Note: the PDK is modified. The flow below ran on IHP SG13G2 with a modified .lib file, in which the cells' delays, pin capacitances and power were randomly rescaled. The results are therefore not those of the original IHP SG13G2. The other PDK files (.lef, .gds, wire RC) are unchanged.

==> src/rtl/uart_rx_service_ctrl_if.sv <==
// Bundle of receiver-side, configuration and consumer-side signals of the UART RX service sequencer.
// master is the sequencer's view; slave is the surrounding receiver/host view.
interface uart_rx_service_ctrl_if #(
   parameter int ERR_CNT_W = 8
);
   logic                 cfg_we;
   logic [4:0]           cfg_wdata;
   logic                 rx_enable;
   logic                 D_num;
   logic                 S_num;
   logic [1:0]           Par;
   logic                 Rx_RDY;
   logic                 PE_Fg;
   logic                 FE_Fg;
   logic                 OE_Fg;
   logic [7:0]           rx_data;
   logic                 n_RD;
   logic                 C_nD;
   logic                 Clr_EF;
   logic [7:0]           m_data;
   logic [2:0]           m_err;
   logic                 m_valid;
   logic                 m_ready;
   logic                 host_int_n;
   logic                 fifo_full;
   logic [ERR_CNT_W-1:0] err_cnt;

   modport master (
      input  cfg_we, cfg_wdata, Rx_RDY, PE_Fg, FE_Fg, OE_Fg, rx_data, m_ready,
      output rx_enable, D_num, S_num, Par, n_RD, C_nD, Clr_EF,
             m_data, m_err, m_valid, host_int_n, fifo_full, err_cnt
   );

   modport slave (
      output cfg_we, cfg_wdata, Rx_RDY, PE_Fg, FE_Fg, OE_Fg, rx_data, m_ready,
      input  rx_enable, D_num, S_num, Par, n_RD, C_nD, Clr_EF,
             m_data, m_err, m_valid, host_int_n, fifo_full, err_cnt
   );
endinterface

==> src/rtl/uart_rx_service_ctrl.sv <==
// Host-side sequencer for the UART receiver: owns its configuration, reads bytes on Rx_RDY,
// clears error flags and queues {flags,byte} in a small FIFO for a valid/ready consumer.
module uart_rx_service_ctrl #(
   parameter int FIFO_DEPTH = 4,
   parameter int RD_LAT     = 1,
   parameter int ERR_CNT_W  = 8
) (
   input logic                    CLK50MHZ,
   input logic                    rst,
   uart_rx_service_ctrl_if.master bus
);
   localparam int PW  = $clog2(FIFO_DEPTH);
   localparam int CW  = PW + 1;
   localparam int WCW = (RD_LAT > 1) ? $clog2(RD_LAT) : 1;

   typedef enum logic [2:0] {
      IDLE    = 3'd0,
      READ    = 3'd1,
      WAIT    = 3'd2,
      CAPTURE = 3'd3,
      CLR_ERR = 3'd4,
      GAP     = 3'd5
   } state_t;

   state_t               state_r, state_s;
   logic [WCW-1:0]       wait_cnt_r;
   logic [2:0]           flags_r;
   logic [4:0]           cfg_r, pend_r;
   logic                 pend_v_r;
   logic [10:0]          mem_r [FIFO_DEPTH];
   logic [PW-1:0]        wr_ptr_r, rd_ptr_r, next_rd_s;
   logic [CW-1:0]        count_r, count_s;
   logic                 push_s, pop_s;
   logic [10:0]          push_data_s, head_s;
   logic [7:0]           m_data_r;
   logic [2:0]           m_err_r;
   logic                 m_valid_r, host_int_n_r, fifo_full_r;
   logic                 n_rd_r, c_nd_r, clr_ef_r;
   logic [ERR_CNT_W-1:0] err_cnt_r;

   // Next-state decode; the WAIT exit compare is never reached when RD_LAT is 1
   always_comb begin
      state_s = state_r;
      push_s  = 1'b0;
      case (state_r)
         IDLE: begin
            if (cfg_r[4] && bus.Rx_RDY && !fifo_full_r) state_s = READ;
            else                                          state_s = IDLE;
         end
         READ: begin
            if (RD_LAT == 1) state_s = CAPTURE;
            else             state_s = WAIT;
         end
         WAIT: begin
            if (wait_cnt_r == WCW'(RD_LAT - 2)) state_s = CAPTURE;
            else                                state_s = WAIT;
         end
         CAPTURE: begin
            push_s = 1'b1;
            if (flags_r != 3'b000) state_s = CLR_ERR;
            else                   state_s = GAP;
         end
         CLR_ERR: state_s = GAP;
         GAP:     state_s = IDLE;
         default: state_s = IDLE;
      endcase
   end

   // State, read-latency counter, flag snapshot, strobes and error counter
   always_ff @(posedge CLK50MHZ or negedge rst) begin
      if (!rst) begin
         state_r    <= IDLE;
         wait_cnt_r <= WCW'(0);
         flags_r    <= 3'b000;
         n_rd_r     <= 1'b1;
         c_nd_r     <= 1'b1;
         clr_ef_r   <= 1'b0;
         err_cnt_r  <= ERR_CNT_W'(0);
      end else begin
         state_r  <= state_s;
         n_rd_r   <= (state_s != READ);
         c_nd_r   <= !((state_s == READ) || (state_s == WAIT));
         clr_ef_r <= (state_s == CLR_ERR);
         if (state_r == READ) begin
            flags_r    <= {bus.PE_Fg, bus.FE_Fg, bus.OE_Fg};
            wait_cnt_r <= WCW'(0);
         end else if (state_r == WAIT) begin
            wait_cnt_r <= wait_cnt_r + WCW'(1);
         end
         if ((state_r == CLR_ERR) && (err_cnt_r != {ERR_CNT_W{1'b1}})) begin
            err_cnt_r <= err_cnt_r + ERR_CNT_W'(1);
         end
      end
   end

   // Config writes land directly in IDLE; otherwise held until the FSM returns to IDLE
   always_ff @(posedge CLK50MHZ or negedge rst) begin
      if (!rst) begin
         cfg_r    <= 5'b01100;
         pend_r   <= 5'b00000;
         pend_v_r <= 1'b0;
      end else if (state_r == IDLE) begin
         if (bus.cfg_we) cfg_r <= bus.cfg_wdata;
      end else if (state_r == GAP) begin
         if (bus.cfg_we)    cfg_r <= bus.cfg_wdata;
         else if (pend_v_r) cfg_r <= pend_r;
         pend_v_r <= 1'b0;
      end else if (bus.cfg_we) begin
         pend_r   <= bus.cfg_wdata;
         pend_v_r <= 1'b1;
      end
   end

   // FIFO bookkeeping; the head is pre-computed so m_data/m_err can stay registered
   always_comb begin
      pop_s       = m_valid_r & bus.m_ready;
      push_data_s = {flags_r, bus.rx_data};
      if (pop_s) next_rd_s = rd_ptr_r + PW'(1);
      else       next_rd_s = rd_ptr_r;
      case ({push_s, pop_s})
         2'b10:   count_s = count_r + CW'(1);
         2'b01:   count_s = count_r - CW'(1);
         default: count_s = count_r;
      endcase
      if (push_s && (wr_ptr_r == next_rd_s)) head_s = push_data_s;
      else                                   head_s = mem_r[next_rd_s];
   end

   // FIFO storage
   always_ff @(posedge CLK50MHZ) begin
      if (push_s) mem_r[wr_ptr_r] <= push_data_s;
   end

   // FIFO pointers and registered consumer-side outputs; head holds its value when empty
   always_ff @(posedge CLK50MHZ or negedge rst) begin
      if (!rst) begin
         wr_ptr_r     <= PW'(0);
         rd_ptr_r     <= PW'(0);
         count_r      <= CW'(0);
         m_data_r     <= 8'h00;
         m_err_r      <= 3'b000;
         m_valid_r    <= 1'b0;
         host_int_n_r <= 1'b1;
         fifo_full_r  <= 1'b0;
      end else begin
         if (push_s) wr_ptr_r <= wr_ptr_r + PW'(1);
         rd_ptr_r     <= next_rd_s;
         count_r      <= count_s;
         m_valid_r    <= (count_s != CW'(0));
         host_int_n_r <= (count_s == CW'(0));
         fifo_full_r  <= (count_s == CW'(FIFO_DEPTH));
         if (count_s != CW'(0)) {m_err_r, m_data_r} <= head_s;
      end
   end

   assign bus.rx_enable  = cfg_r[4];
   assign bus.D_num      = cfg_r[3];
   assign bus.S_num      = cfg_r[2];
   assign bus.Par        = cfg_r[1:0];
   assign bus.n_RD       = n_rd_r;
   assign bus.C_nD       = c_nd_r;
   assign bus.Clr_EF     = clr_ef_r;
   assign bus.m_data     = m_data_r;
   assign bus.m_err      = m_err_r;
   assign bus.m_valid    = m_valid_r;
   assign bus.host_int_n = host_int_n_r;
   assign bus.fifo_full  = fifo_full_r;
   assign bus.err_cnt    = err_cnt_r;
endmodule

==> src/flat_wrapper.sv <==
// flat-port wrapper written by rule: the top's interface ports become plain ports
module uart_rx_service_ctrl_flat 
#(
   parameter int FIFO_DEPTH = 4,
   parameter int RD_LAT     = 1,
   parameter int ERR_CNT_W  = 8
)
  (CLK50MHZ, rst, bus_cfg_we, bus_cfg_wdata, bus_Rx_RDY, bus_PE_Fg, bus_FE_Fg, bus_OE_Fg, bus_rx_data, bus_m_ready, bus_rx_enable, bus_D_num, bus_S_num, bus_Par, bus_n_RD, bus_C_nD, bus_Clr_EF, bus_m_data, bus_m_err, bus_m_valid, bus_host_int_n, bus_fifo_full, bus_err_cnt);
  uart_rx_service_ctrl_if #(.ERR_CNT_W(ERR_CNT_W)) bus_i ();
  input logic CLK50MHZ;
  input logic rst;
  input wire logic [$bits(bus_i.cfg_we)-1:0] bus_cfg_we;
  input wire logic [$bits(bus_i.cfg_wdata)-1:0] bus_cfg_wdata;
  input wire logic [$bits(bus_i.Rx_RDY)-1:0] bus_Rx_RDY;
  input wire logic [$bits(bus_i.PE_Fg)-1:0] bus_PE_Fg;
  input wire logic [$bits(bus_i.FE_Fg)-1:0] bus_FE_Fg;
  input wire logic [$bits(bus_i.OE_Fg)-1:0] bus_OE_Fg;
  input wire logic [$bits(bus_i.rx_data)-1:0] bus_rx_data;
  input wire logic [$bits(bus_i.m_ready)-1:0] bus_m_ready;
  output wire logic [$bits(bus_i.rx_enable)-1:0] bus_rx_enable;
  output wire logic [$bits(bus_i.D_num)-1:0] bus_D_num;
  output wire logic [$bits(bus_i.S_num)-1:0] bus_S_num;
  output wire logic [$bits(bus_i.Par)-1:0] bus_Par;
  output wire logic [$bits(bus_i.n_RD)-1:0] bus_n_RD;
  output wire logic [$bits(bus_i.C_nD)-1:0] bus_C_nD;
  output wire logic [$bits(bus_i.Clr_EF)-1:0] bus_Clr_EF;
  output wire logic [$bits(bus_i.m_data)-1:0] bus_m_data;
  output wire logic [$bits(bus_i.m_err)-1:0] bus_m_err;
  output wire logic [$bits(bus_i.m_valid)-1:0] bus_m_valid;
  output wire logic [$bits(bus_i.host_int_n)-1:0] bus_host_int_n;
  output wire logic [$bits(bus_i.fifo_full)-1:0] bus_fifo_full;
  output wire logic [$bits(bus_i.err_cnt)-1:0] bus_err_cnt;
  assign bus_i.cfg_we = bus_cfg_we;
  assign bus_i.cfg_wdata = bus_cfg_wdata;
  assign bus_i.Rx_RDY = bus_Rx_RDY;
  assign bus_i.PE_Fg = bus_PE_Fg;
  assign bus_i.FE_Fg = bus_FE_Fg;
  assign bus_i.OE_Fg = bus_OE_Fg;
  assign bus_i.rx_data = bus_rx_data;
  assign bus_i.m_ready = bus_m_ready;
  assign bus_rx_enable = bus_i.rx_enable;
  assign bus_D_num = bus_i.D_num;
  assign bus_S_num = bus_i.S_num;
  assign bus_Par = bus_i.Par;
  assign bus_n_RD = bus_i.n_RD;
  assign bus_C_nD = bus_i.C_nD;
  assign bus_Clr_EF = bus_i.Clr_EF;
  assign bus_m_data = bus_i.m_data;
  assign bus_m_err = bus_i.m_err;
  assign bus_m_valid = bus_i.m_valid;
  assign bus_host_int_n = bus_i.host_int_n;
  assign bus_fifo_full = bus_i.fifo_full;
  assign bus_err_cnt = bus_i.err_cnt;
  uart_rx_service_ctrl #(.FIFO_DEPTH(FIFO_DEPTH), .RD_LAT(RD_LAT), .ERR_CNT_W(ERR_CNT_W)) u_core (.CLK50MHZ(CLK50MHZ), .rst(rst), .bus(bus_i));
endmodule
==> config.mk <==
export PLATFORM = ihp-sg13g2
export DESIGN_NAME = uart_rx_service_ctrl_flat
export DESIGN_NICKNAME = d
export VERILOG_FILES = /design/src/rtl/uart_rx_service_ctrl_if.sv /design/src/rtl/uart_rx_service_ctrl.sv /design/src/flat_wrapper.sv
export SDC_FILE = /design/constraint.sdc
export NUM_CORES = 1
export LEC_CHECK = 0
export BUFFER_PORTS_ARGS = -buffer_cell sg13g2_buf_4
export CAP_MARGIN = 10
export CORE_MARGIN = 20
export CORE_UTILIZATION = 52
export DETAILED_ROUTE_END_ITERATION = 8
export GPL_TIMING_DRIVEN = 0
export LIB_FILES = /design/modified/sg13g2_stdcell_typ_1p20V_25C.lib
export PLACE_DENSITY = 0.74
export SYNTH_ARGS = -nofsm -noshare
export SYNTH_HDL_FRONTEND = slang
export SYNTH_SLANG_ARGS = --single-unit
==> constraint.sdc <==
create_clock -name CLK50MHZ -period 1.1 [get_ports CLK50MHZ]
set_clock_uncertainty 0.05 [all_clocks]
set_input_delay 0.055 -clock CLK50MHZ [delete_from_list [all_inputs] [get_ports CLK50MHZ]]
set_output_delay 0.055 -clock CLK50MHZ [all_outputs]
set_load 0.03 [all_outputs]
==> ihp-sg13g2_excerpts/config.mk <==
# Excerpt of ihp-sg13g2/config.mk
# A value set with ?= is a default, which the design's own settings replace.
export DONT_USE_CELLS += \
sg13g2_lgcp_1 \
sg13g2_sighold \
sg13g2_slgcp_1 \
sg13g2_dfrbp_2
export IO_PLACER_V ?= Metal2
export IO_PLACER_H ?= Metal3
export MIN_ROUTING_LAYER    ?= Metal2
export MAX_ROUTING_LAYER    ?= Metal5
==> ihp-sg13g2_excerpts/tech.lef <==
# Excerpt of ihp-sg13g2/lef/sg13g2_tech.lef
LAYER Metal2
  TYPE ROUTING ;
  DIRECTION VERTICAL ;
  PITCH 0.48 ;
  WIDTH 0.20 ;
END Metal2
LAYER Metal3
  TYPE ROUTING ;
  DIRECTION HORIZONTAL ;
  PITCH 0.42 ;
  WIDTH 0.20 ;
END Metal3
LAYER Metal4
  TYPE ROUTING ;
  DIRECTION VERTICAL ;
  PITCH 0.48 ;
  WIDTH 0.20 ;
END Metal4
LAYER Metal5
  TYPE ROUTING ;
  DIRECTION HORIZONTAL ;
  PITCH 0.42 ;
  WIDTH 0.20 ;
END Metal5
# Excerpt of ihp-sg13g2/lef/sg13g2_stdcell.lef
SITE CoreSite
  CLASS CORE ;
  SIZE 0.48 BY 3.78 ;
END CoreSite
==> ihp-sg13g2_excerpts/setRC.tcl <==
# Excerpt of ihp-sg13g2/setRC.tcl
# kohm/um and pF/um, for estimates until the routed wires are extracted.
set_layer_rc -layer Metal2 -resistance 2.53519E-03 -capacitance 1.69121E-04
set_layer_rc -layer Metal3 -resistance 1.54329E-03 -capacitance 1.82832E-04
set_layer_rc -layer Metal4 -resistance 6.31424E-04 -capacitance 1.66454E-04
set_layer_rc -layer Metal5 -resistance 6.84051E-04 -capacitance 8.57431E-05
set_wire_rc -signal -resistance 2.07259E-03 -capacitance 1.73072E-04
set_wire_rc -clock -resistance 2.48603E-03 -capacitance 1.44812E-04
==> ihp-sg13g2_excerpts/modified/cells.lib <==
/* Modified .lib (not the original IHP SG13G2 values) */
/* An excerpt, not the whole library; the values are the modified ones that the flow read. Cells:
   for some kinds of gate, the type with the most total area after synthesis. It also covers part of
   the worst setup path after layout. Some of that path's arcs have their delay table, with only the
   index points near the path's slews and loads. Further tables are examples, with their first few
   index points only. Everything else is left out. */
/* /design/modified/sg13g2_stdcell_typ_1p20V_25C.lib (modified) */
library (sg13g2_stdcell_typ_1p20V_25C) {
  delay_model : table_lookup;
  capacitive_load_unit (1,pf);
  leakage_power_unit : "1pW";
  time_unit : "1ns";
  voltage_unit : "1V";
  nom_voltage : 1.2;
  power_lut_template (POWER_7x7ds1) {
    variable_1 : input_transition_time;
    variable_2 : total_output_net_capacitance;
  }
  lu_table_template (TIMING_DELAY_7x7ds1) {
    variable_1 : input_net_transition;
    variable_2 : total_output_net_capacitance;
  }
  power_lut_template (passive_POWER_7x1ds1) {
    variable_1 : input_transition_time;
  }
  cell (sg13g2_a21oi_1) {
    area : 9.072;
    cell_leakage_power : 97.3055;
    pin (Y) {
      direction : "output";
      function : "!((A1*A2)+B1)";
    }
    pin (A1) {
      direction : "input";
      capacitance : 0.00313448;
    }
    pin (A2) {
      direction : "input";
      capacitance : 0.00317147;
    }
    pin (B1) {
      direction : "input";
      capacitance : 0.00299342;
    }
  }
  cell (sg13g2_a21oi_2) {
    area : 14.5152;
    pin (Y) {
      direction : "output";
      function : "!((A1*A2)+B1)";
      timing () {
        related_pin : "A1";
        timing_sense : negative_unate;
        timing_type : combinational;
        cell_rise (TIMING_DELAY_7x7ds1) {
          index_1 ("0.0186, 0.0966");
          index_2 ("0.001, 0.0468");
          values ( \
            "0.0345783, 0.144601", \
            "0.0545113, 0.170823" \
          );
        }
      }
      timing () {
        related_pin : "A2";
        timing_sense : negative_unate;
        timing_type : combinational;
        cell_fall (TIMING_DELAY_7x7ds1) {
          index_1 ("0.0186, 0.0966");
          index_2 ("0.001, 0.0468");
          values ( \
            "0.0329873, 0.111719", \
            "0.0556474, 0.142003" \
          );
        }
      }
    }
    pin (A1) {
      direction : "input";
      capacitance : 0.00604556;
    }
    pin (A2) {
      direction : "input";
      capacitance : 0.00632349;
    }
    pin (B1) {
      direction : "input";
      capacitance : 0.00586571;
    }
  }
  cell (sg13g2_and2_1) {
    area : 9.072;
    cell_leakage_power : 99.0792;
    pin (X) {
      direction : "output";
      function : "(A*B)";
      timing () {
        related_pin : "A";
        timing_sense : positive_unate;
        timing_type : combinational;
        cell_rise (TIMING_DELAY_7x7ds1) {
          index_1 ("0.0186, 0.0966, 0.174");
          index_2 ("0.001, 0.0234, 0.039");
          values ( \
            "0.0483972, 0.0986099, 0.130513", \
            "0.0718957, 0.122819, 0.154667", \
            "0.087316, 0.138842, 0.170855" \
          );
        }
      }
    }
    pin (A) {
      direction : "input";
      capacitance : 0.00350873;
    }
    pin (B) {
      direction : "input";
      capacitance : 0.00349985;
    }
  }
  cell (sg13g2_buf_2) {
    area : 9.072;
    pin (X) {
      direction : "output";
      function : "A";
      timing () {
        related_pin : "A";
        timing_sense : positive_unate;
        timing_type : combinational;
        cell_rise (TIMING_DELAY_7x7ds1) {
          index_1 ("0.0186, 0.0966");
          index_2 ("0.001, 0.0468");
          values ( \
            "0.0448546, 0.100962", \
            "0.0748067, 0.131778" \
          );
        }
      }
    }
    pin (A) {
      direction : "input";
      capacitance : 0.00314311;
    }
  }
  cell (sg13g2_buf_8) {
    area : 23.5872;
    cell_leakage_power : 568.006;
    pin (X) {
      direction : "output";
      function : "A";
    }
    pin (A) {
      direction : "input";
      capacitance : 0.0102789;
    }
  }
  cell (sg13g2_dfrbpq_1) {
    area : 48.9888;
    cell_leakage_power : 290.994;
    pin (Q) {
      direction : "output";
      function : "IQ";
      timing () {
        related_pin : "CLK";
        timing_sense : non_unate;
        timing_type : rising_edge;
        cell_rise (TIMING_DELAY_7x7ds1) {
          index_1 ("0.0186, 0.0966");
          index_2 ("0.0234, 0.039");
          values ( \
            "0.181676, 0.217195", \
            "0.212956, 0.24857" \
          );
        }
      }
    }
    pin (CLK) {
      direction : "input";
      capacitance : 0.00412682;
      internal_power () {
        rise_power (passive_POWER_7x1ds1) {
          index_1 ("0.0186, 0.0966");
          values ( \
            "0.01889, 0.0182295" \
          );
        }
      }
    }
    pin (D) {
      direction : "input";
      capacitance : 0.00211523;
    }
    pin (RESET_B) {
      direction : "input";
      capacitance : 0.00757912;
    }
    ff (IQ,IQN) {
      clear : "RESET_B'";
      clocked_on : "CLK";
      next_state : "D";
    }
  }
  cell (sg13g2_inv_1) {
    area : 5.4432;
    cell_leakage_power : 55.4428;
    pin (Y) {
      direction : "output";
      function : "!(A)";
      timing () {
        related_pin : "A";
        timing_sense : negative_unate;
        timing_type : combinational;
        cell_rise (TIMING_DELAY_7x7ds1) {
          index_1 ("0.0186, 0.0966");
          index_2 ("0.001, 0.0234, 0.039");
          values ( \
            "0.0240607, 0.0993294, 0.14992", \
            "0.0466051, 0.149033, 0.20164" \
          );
        }
      }
    }
    pin (A) {
      direction : "input";
      capacitance : 0.00309685;
    }
  }
  cell (sg13g2_mux2_1) {
    area : 18.144;
    cell_leakage_power : 174.901;
    pin (X) {
      direction : "output";
      function : "(!S*A0)+(S*A1)";
      timing () {
        related_pin : "A0";
        timing_sense : positive_unate;
        timing_type : combinational;
        cell_rise (TIMING_DELAY_7x7ds1) {
          index_1 ("0.0186, 0.0966");
          index_2 ("0.001, 0.0234");
          values ( \
            "0.0800954, 0.151691", \
            "0.1161, 0.188033" \
          );
        }
      }
      internal_power () {
        related_pin : "S";
        rise_power (POWER_7x7ds1) {
          index_1 ("0.0186, 0.0966");
          index_2 ("0.001, 0.0234");
          values ( \
            "0.0155213, 0.0161721", \
            "0.0153651, 0.0159829" \
          );
        }
      }
    }
    pin (A0) {
      direction : "input";
      capacitance : 0.00350349;
    }
    pin (A1) {
      direction : "input";
      capacitance : 0.00363461;
    }
    pin (S) {
      direction : "input";
      capacitance : 0.00636339;
    }
  }
  cell (sg13g2_nand3b_1) {
    area : 12.7008;
    cell_leakage_power : 71.2977;
    pin (Y) {
      direction : "output";
      function : "!(!A_N*B*C)";
      timing () {
        related_pin : "A_N";
        timing_sense : positive_unate;
        timing_type : combinational;
        cell_rise (TIMING_DELAY_7x7ds1) {
          index_1 ("0.0186, 0.0966, 0.174");
          index_2 ("0.001, 0.0234, 0.039");
          values ( \
            "0.0466717, 0.101575, 0.138407", \
            "0.0750949, 0.130536, 0.167492", \
            "0.0931455, 0.148962, 0.185968" \
          );
        }
      }
    }
    pin (A_N) {
      direction : "input";
      capacitance : 0.00228924;
    }
    pin (B) {
      direction : "input";
      capacitance : 0.00306228;
    }
    pin (C) {
      direction : "input";
      capacitance : 0.00307954;
    }
  }
  cell (sg13g2_nor3_1) {
    area : 9.072;
    cell_leakage_power : 52.2963;
    pin (Y) {
      direction : "output";
      function : "!(A+B+C)";
    }
    pin (A) {
      direction : "input";
      capacitance : 0.00382394;
    }
    pin (B) {
      direction : "input";
      capacitance : 0.00383827;
    }
    pin (C) {
      direction : "input";
      capacitance : 0.00368143;
    }
  }
  cell (sg13g2_nor4_2) {
    area : 21.7728;
    pin (Y) {
      direction : "output";
      function : "!(A+B+C+D)";
      timing () {
        related_pin : "A";
        timing_sense : negative_unate;
        timing_type : combinational;
        cell_rise (TIMING_DELAY_7x7ds1) {
          index_1 ("0.0186, 0.0966");
          index_2 ("0.001, 0.0468");
          values ( \
            "0.10342, 0.359086", \
            "0.127094, 0.383272" \
          );
        }
      }
    }
    pin (A) {
      direction : "input";
      capacitance : 0.00731378;
    }
    pin (B) {
      direction : "input";
      capacitance : 0.00726079;
    }
    pin (C) {
      direction : "input";
      capacitance : 0.00720352;
    }
    pin (D) {
      direction : "input";
      capacitance : 0.00702814;
    }
  }
  cell (sg13g2_o21ai_1) {
    area : 9.072;
    cell_leakage_power : 83.5824;
    pin (Y) {
      direction : "output";
      function : "!((A1+A2)*B1)";
      timing () {
        related_pin : "A1";
        timing_sense : negative_unate;
        timing_type : combinational;
        cell_rise (TIMING_DELAY_7x7ds1) {
          index_1 ("0.0186, 0.0966");
          index_2 ("0.001, 0.0234");
          values ( \
            "0.043447, 0.145358", \
            "0.0619764, 0.166421" \
          );
        }
      }
      internal_power () {
        related_pin : "B1";
        rise_power (POWER_7x7ds1) {
          index_1 ("0.0186, 0.0966");
          index_2 ("0.001, 0.0234, 0.039");
          values ( \
            "0.00215767, 0.00281199, 0.00280227", \
            "0.00196227, 0.00251127, 0.00256092" \
          );
        }
      }
    }
    pin (A1) {
      direction : "input";
      capacitance : 0.00384357;
    }
    pin (A2) {
      direction : "input";
      capacitance : 0.00380828;
    }
    pin (B1) {
      direction : "input";
      capacitance : 0.00365898;
    }
  }
  cell (sg13g2_or2_1) {
    area : 9.072;
    cell_leakage_power : 122.938;
    pin (X) {
      direction : "output";
      function : "(A+B)";
      timing () {
        related_pin : "A";
        timing_sense : positive_unate;
        timing_type : combinational;
        cell_rise (TIMING_DELAY_7x7ds1) {
          index_1 ("0.0186, 0.0966");
          index_2 ("0.001, 0.0234, 0.039");
          values ( \
            "0.0518574, 0.112554, 0.152512", \
            "0.086048, 0.147226, 0.187233" \
          );
        }
      }
    }
    pin (A) {
      direction : "input";
      capacitance : 0.0025675;
    }
    pin (B) {
      direction : "input";
      capacitance : 0.002389;
    }
  }
  cell (sg13g2_tiehi) {
    area : 7.2576;
    cell_leakage_power : 29.6137;
    pin (L_HI) {
      direction : "output";
      function : "1";
    }
  }
  cell (sg13g2_xnor2_1) {
    area : 14.5152;
    cell_leakage_power : 107.122;
    pin (Y) {
      direction : "output";
      function : "!(A^B)";
    }
    pin (A) {
      direction : "input";
      capacitance : 0.00612775;
    }
    pin (B) {
      direction : "input";
      capacitance : 0.00554626;
    }
  }
  cell (sg13g2_xor2_1) {
    area : 14.5152;
    pin (X) {
      direction : "output";
      function : "(A^B)";
      timing () {
        related_pin : "A";
        timing_sense : non_unate;
        timing_type : combinational;
        cell_fall (TIMING_DELAY_7x7ds1) {
          index_1 ("0.0186, 0.0966, 0.174, 0.3294");
          index_2 ("0.001, 0.0234, 0.039");
          values ( \
            "0.0376139, 0.118112, 0.17259", \
            "0.0623088, 0.149907, 0.204742", \
            "0.078479, 0.177369, 0.234443", \
            "0.100979, 0.222703, 0.286384" \
          );
        }
      }
    }
    pin (A) {
      direction : "input";
      capacitance : 0.00626234;
    }
    pin (B) {
      direction : "input";
      capacitance : 0.00559781;
    }
  }
}
# results with the modified .lib
# The excerpt's cells in the synthesized netlist
synth_cells_by_type:
  columns: ["lib_cell", "n", "area_um2"]
  rows:
  - ["dfrbpq_1", 94, 4604.9]
  - ["mux2_1", 71, 1288.2]
  - ["o21ai_1", 50, 453.6]
  - ["nor3_1", 29, 263.1]
  - ["buf_8", 9, 212.3]
  - ["a21oi_1", 20, 181.4]
  - ["nand3b_1", 12, 152.4]
  - ["a21oi_2", 10, 145.2]
  - ["xnor2_1", 10, 145.2]
  - ["inv_1", 23, 125.2]
  - ["xor2_1", 7, 101.6]
  - ["buf_2", 7, 63.5]
  - ["and2_1", 6, 54.4]
  - ["or2_1", 2, 18.1]
  - ["tiehi", 1, 7.3]
  - ["other types (18)", 103, 942.9]
  - ["total", 454, 8759.4]

# Slew, load and delay along the final worst setup path
# Loads are pin plus wire capacitance. Wire resistance can move a delay away from a plain table lookup.
layout_launch:
  path_type: "register to register"
  launch_clock_arrival_ns: 0.2864
layout_arcs:
  columns: ["lib_cell", "arc", "edge_in_out", "input_wire_delay_ns", "input_transition_ns", "fanout", "load_cap_pF", "cell_delay_ns", "t_out_ns"]
  rows:
  - ["dfrbpq_1", "CLK->Q", "rise->rise", 0.0000, 0.0315, 5, 0.0386, 0.2212, 0.5076]
  - ["xor2_1", "A->X", "rise->fall", 0.0006, 0.1326, 2, 0.0115, 0.1132, 0.6214]
  - ["buf_1", "A->X", "fall->fall", 0.0002, 0.0790, 1, 0.0118, 0.0841, 0.7056]
  - ["nor4_2", "A->Y", "fall->rise", 0.0002, 0.0370, 1, 0.0094, 0.1559, 0.8618]
  - ["a21oi_2", "B1->Y", "rise->fall", 0.0001, 0.1279, 1, 0.0076, 0.0460, 0.9078]
  - ["a21oi_2", "A1->Y", "fall->rise", 0.0001, 0.0393, 4, 0.0318, 0.1148, 1.0227]
  - ["buf_8", "A->X", "rise->rise", 0.0004, 0.1240, 2, 0.0207, 0.0882, 1.1113]
  - ["buf_2", "A->X", "rise->rise", 0.0001, 0.0227, 2, 0.0164, 0.0651, 1.1765]
  - ["a21oi_2", "A2->Y", "rise->fall", 0.0003, 0.0348, 1, 0.0083, 0.0505, 1.2273]
  - ["a22oi_1", "B2->Y", "fall->rise", 0.0001, 0.0367, 1, 0.0044, 0.0612, 1.2886]
layout_capture:
  arrival_ns: 1.2887
  required_time_ns: 1.2314
  setup_slack_ns: -0.0572

# results with the modified .lib
==> qor.yml <==
timing.rr.start: "u_core.wr_ptr_r[1]"
detailedPlacementHpwl_um: 13180
syn_area_per_cell_um2: 19.29
timing.critical_path.required_ns: 1.23
yosysWarningCount: 1
placedInstanceArea_um2: 10050
synth_cell_types: 33
grt_first_pass_wirelength_um: 28650
tritoncts: "done"
power_density_nw_per_um2: 2115
ys_seq_area_frac: 0.5257
crit_top_cell: "sg13g2_a21oi_2"
core_region_area_um2: 16170
worst-path-stages: 9
clkSlewWorstSetupHoldPaths_ns: 0.03
finalHoldViolCount: 0
top_level_pins: 51
cts_made_buffers: 17
report.power.total_mw: 23.70
leakage_nw: 236.5
grt_max_degree: 17
final-setup-viol-count: 11
remaining_drc_errors: 0
timing.final.max_slew_violations: 0
grt_antenna_before_repair: 0
dieArea_um2: 28830
wl_um: 18090
die_width_um: 169.8
cpMaxStageDelayCell: "sg13g2_dfrbpq_1"
vias: 4027
flow.area_growth_from_synthesis_pct: 27.92
yosys_register_bits: 94
hold_path.class: "input pin to asynchronous set/reset pin"
timing.critical_path.slowest_cell_delay_ns: 0.22
tapCellCount: 0
clkLatencyLatePin_ns: 0.29
period_utilisation_layout: 1.052
cp_max_fo: 5
critPathArrivalTime_ns: 1.29
instances_no_fill: 635
predominant_post_synthesis_flop_cell: "sg13g2_dfrbpq_1"
failed_checks: "fanout limit, setup timing"
diodes: 0
layout_min_cycle_time_ns: 1.157
reg2reg_depth: 9
gp_routability_congestion: 0.4737
timing.max_slew.rel_slack: 0.8785
cpLargestDelayFamily: "compound AO/OA/AOI/OAI gates"
postRouteAntennaNets: 0
irDropWorstVdd_mv: 18.44
crit_type: "flip-flop to flip-flop"
worst_slew_pin_slew_ns: 0.3047
nature_of_the_critical_path_startpoint: "flip-flop"
route.detailed.wl_per_inst_um: 28.49
ctsHtreeMaxLevel: 4
setup_ws_ns: -0.05724
timing.critical_path.from: "u_core.wr_ptr_r[1]"
cts_sinks: 94
floorplan.die.height_um: 169.8
max_cap_violations: 0
outcome: "finished, violations left"
worstSetupEndpointType: "flip-flop"
critical_path.cell_chain: "xor2_1 -> buf_1 -> nor4_2 -> a21oi_2 -> a21oi_2 -> buf_8 -> buf_2 -> a21oi_2 -> a22oi_1"
drv_fanout: 1
final_layout_size_suffix_gt1_frac: 0.2331
dr.first_iter.drc_count: 259
buffer_ports.inserted: 50
max_freq_mhz: 864.1
postLayoutCellArea_um2: 11210
postSynthCellCount: 454
cts_root_buf: "sg13g2_buf_4"
netlist_area_um2: 8760
grt.total_usage: 0.08835
filler_cells: 720
max-clock-path-buffers: 2
route.detailed.vias_per_inst: 6.342
via_count_of_the_first_global_routing_pass: 4128
start_util: 0.5419
numPlacedInstances: 582
critPathBufInv: 3
drt-pass1-iter-count: 5
design.final.nets: 656
rows: 33
grt_setup_unrepaired: "true"
globalRoute.totalOverflow: 0
cell usage after synthesis (4+ instances only):
cell type | n | area, um^2
sg13g2_a21oi_2 | 10 | 145.2
sg13g2_nand2_1 | 4 | 29.03
sg13g2_nand3_1 | 5 | 45.36
sg13g2_nor2_2 | 4 | 43.55
sg13g2_xnor2_1 | 10 | 145.2
sg13g2_nor3_1 | 29 | 263.1
sg13g2_buf_4 | 4 | 58.06
sg13g2_o21ai_1 | 50 | 453.6
sg13g2_a22oi_1 | 15 | 162.7
sg13g2_buf_1 | 14 | 101.6
sg13g2_a21oi_1 | 20 | 181.4
sg13g2_buf_8 | 9 | 212.3
sg13g2_inv_1 | 23 | 125.2
sg13g2_buf_2 | 7 | 63.50
sg13g2_and2_1 | 6 | 54.43
sg13g2_xor2_1 | 7 | 101.6
sg13g2_nand2b_1 | 4 | 36.29
sg13g2_nand3b_1 | 12 | 152.4
sg13g2_mux2_1 | 71 | 1288
sg13g2_nor2_1 | 34 | 246.8
sg13g2_dfrbpq_1 | 94 | 4605
sg13g2_nor2b_1 | 4 | 36.29
kinds of logic after synthesis:
logic type,after synthesis,share of synthesized area
flip-flops,94,0.5257
AND/OR/NAND/NOR,115,0.1220
XOR/XNOR,17,0.02817
multiplexers,71,0.1471
AO/OA/AOI/OAI,97,0.1105
other,1,0.0008286
buffers and inverters,59,0.06566
worst register-to-register path: stages (launching register included):
cell and delay [ns]:
sg13g2_dfrbpq_1 0.22, sg13g2_xor2_1 0.11, sg13g2_buf_1 0.08, sg13g2_nor4_2 0.16
sg13g2_a21oi_2 0.05, sg13g2_a21oi_2 0.11, sg13g2_buf_8 0.09, sg13g2_buf_2 0.07
sg13g2_a21oi_2 0.05, sg13g2_a22oi_1 0.06
metal layers:
layer / track usage / part of all wire / wire length, um
Metal2: 0.2270 / 0.51 / 9272
Metal3: 0.1315 / 0.42 / 7665
Metal4: 0.007338 / 0.063 / 1135
Metal5: 0 / 0.0012 / 21
per-stage QoR:
stage / utilization / worst slack (ns) / setup TNS, ns / hold slack [ns]
2_1_floorplan: - / 0.1344 / 0 / 0.08455
3_3_place_gp: 0.6061 / 0.04704 / 0 / 0.1516
3_5_place_dp: 0.6218 / -0.4082 / -12.86 / 0.1509
4_1_cts: 0.6835 / -0.005694 / -0.01119 / -0.09199
5_1_grt: 0.6932 / -0.08482 / -0.8394 / 0.01012
6_report: 0.6932 / -0.05724 / -0.5053 / 0.01438
layout by cell type (no fill, tap or decap), types with 2 or more instances in the layout:
master / netlist / layout
sg13g2_nor3_2: 3 / 4
sg13g2_a22oi_1: 15 / 15
sg13g2_buf_16: 0 / 2
sg13g2_xnor2_1: 10 / 10
sg13g2_nand3b_1: 12 / 12
sg13g2_nand2b_1: 4 / 4
sg13g2_nand2_1: 4 / 4
sg13g2_nand2_2: 2 / 2
sg13g2_nor2_2: 4 / 4
sg13g2_nand3_1: 5 / 5
sg13g2_o21ai_1: 50 / 50
sg13g2_a21oi_1: 20 / 16
sg13g2_nor3_1: 29 / 28
sg13g2_and2_1: 6 / 5
sg13g2_buf_4: 4 / 66
sg13g2_or2_1: 2 / 2
sg13g2_a21o_1: 2 / 2
sg13g2_buf_2: 7 / 16
sg13g2_a21oi_2: 10 / 14
sg13g2_dfrbpq_2: 0 / 3
sg13g2_dfrbpq_1: 94 / 91
sg13g2_xor2_1: 7 / 7
sg13g2_tiehi: 1 / 44
sg13g2_inv_1: 23 / 23
sg13g2_buf_8: 9 / 32
sg13g2_buf_1: 14 / 38
sg13g2_dlygate4sd3_1: 0 / 18
sg13g2_nor2_1: 34 / 34
sg13g2_mux2_1: 71 / 71
sg13g2_nor2b_1: 4 / 4
power by group:
group / internal, mW / switching [mW]
combinational: 4.78 / 3.39
sequential: 11.7 / 0.755
clock: 1.95 / 1.07
total: 18.5 / 5.22
state kept, by name, summed over array words and instances, names as in the netlist:
signal / cells
u_core.bus.fifo_full: 1
u_core.wait_cnt_r: 1
u_core.bus.C_nD: 1
u_core.mem_r: 44
u_core.bus.n_RD: 1
u_core.bus.m_err: 3
u_core.cfg_r: 5
u_core.wr_ptr_r: 2
u_core.bus.m_valid: 1
u_core.pend_v_r: 1
u_core.flags_r: 3
u_core.count_r: 3
u_core.pend_r: 5
u_core.bus.host_int_n: 1
u_core.bus.Clr_EF: 1
u_core.state_r: 3
u_core.bus.err_cnt: 8
u_core.rd_ptr_r: 2
u_core.bus.m_data: 8
final cells by class:
type | instances | area, um^2 | share of cell area
Sequential cell | 94 | 4610 | 0.4114
Multi-Input combinational cell | 300 | 3614 | 0.3225
Timing Repair Buffer | 120 | 1680 | 0.1499
Clock buffer | 19 | 420.9 | 0.03756
Buffer | 33 | 417.3 | 0.03724
Tie cell | 44 | 319.3 | 0.02850
Inverter | 25 | 143.3 | 0.01279
timing repair:
item / in CTS / in global routing
gates resized for setup: 43 / 18
setup endpoints to repair: 52 / 53
endpoints found under the hold margin: 55 / 5
setup buffers: 9 / 8
hold buffers: 17 / 1
pin swaps: 11 / 11
final timing paths:
path                       slack (ns)                    end
setup / recovery                -0.06   u_core.bus.m_data[0]
hold / removal                   0.01     u_core.wr_ptr_r[1]
setup reg to reg                -0.06   u_core.bus.m_data[0]
hold reg to reg                  0.20  u_core.bus.err_cnt[5]
max in group asynchronous        0.44       u_core.pend_r[3]
min in group CLK50MHZ            0.16    u_core.bus.m_err[1]
No activity file was read; power rests on OpenSTA's default activity.
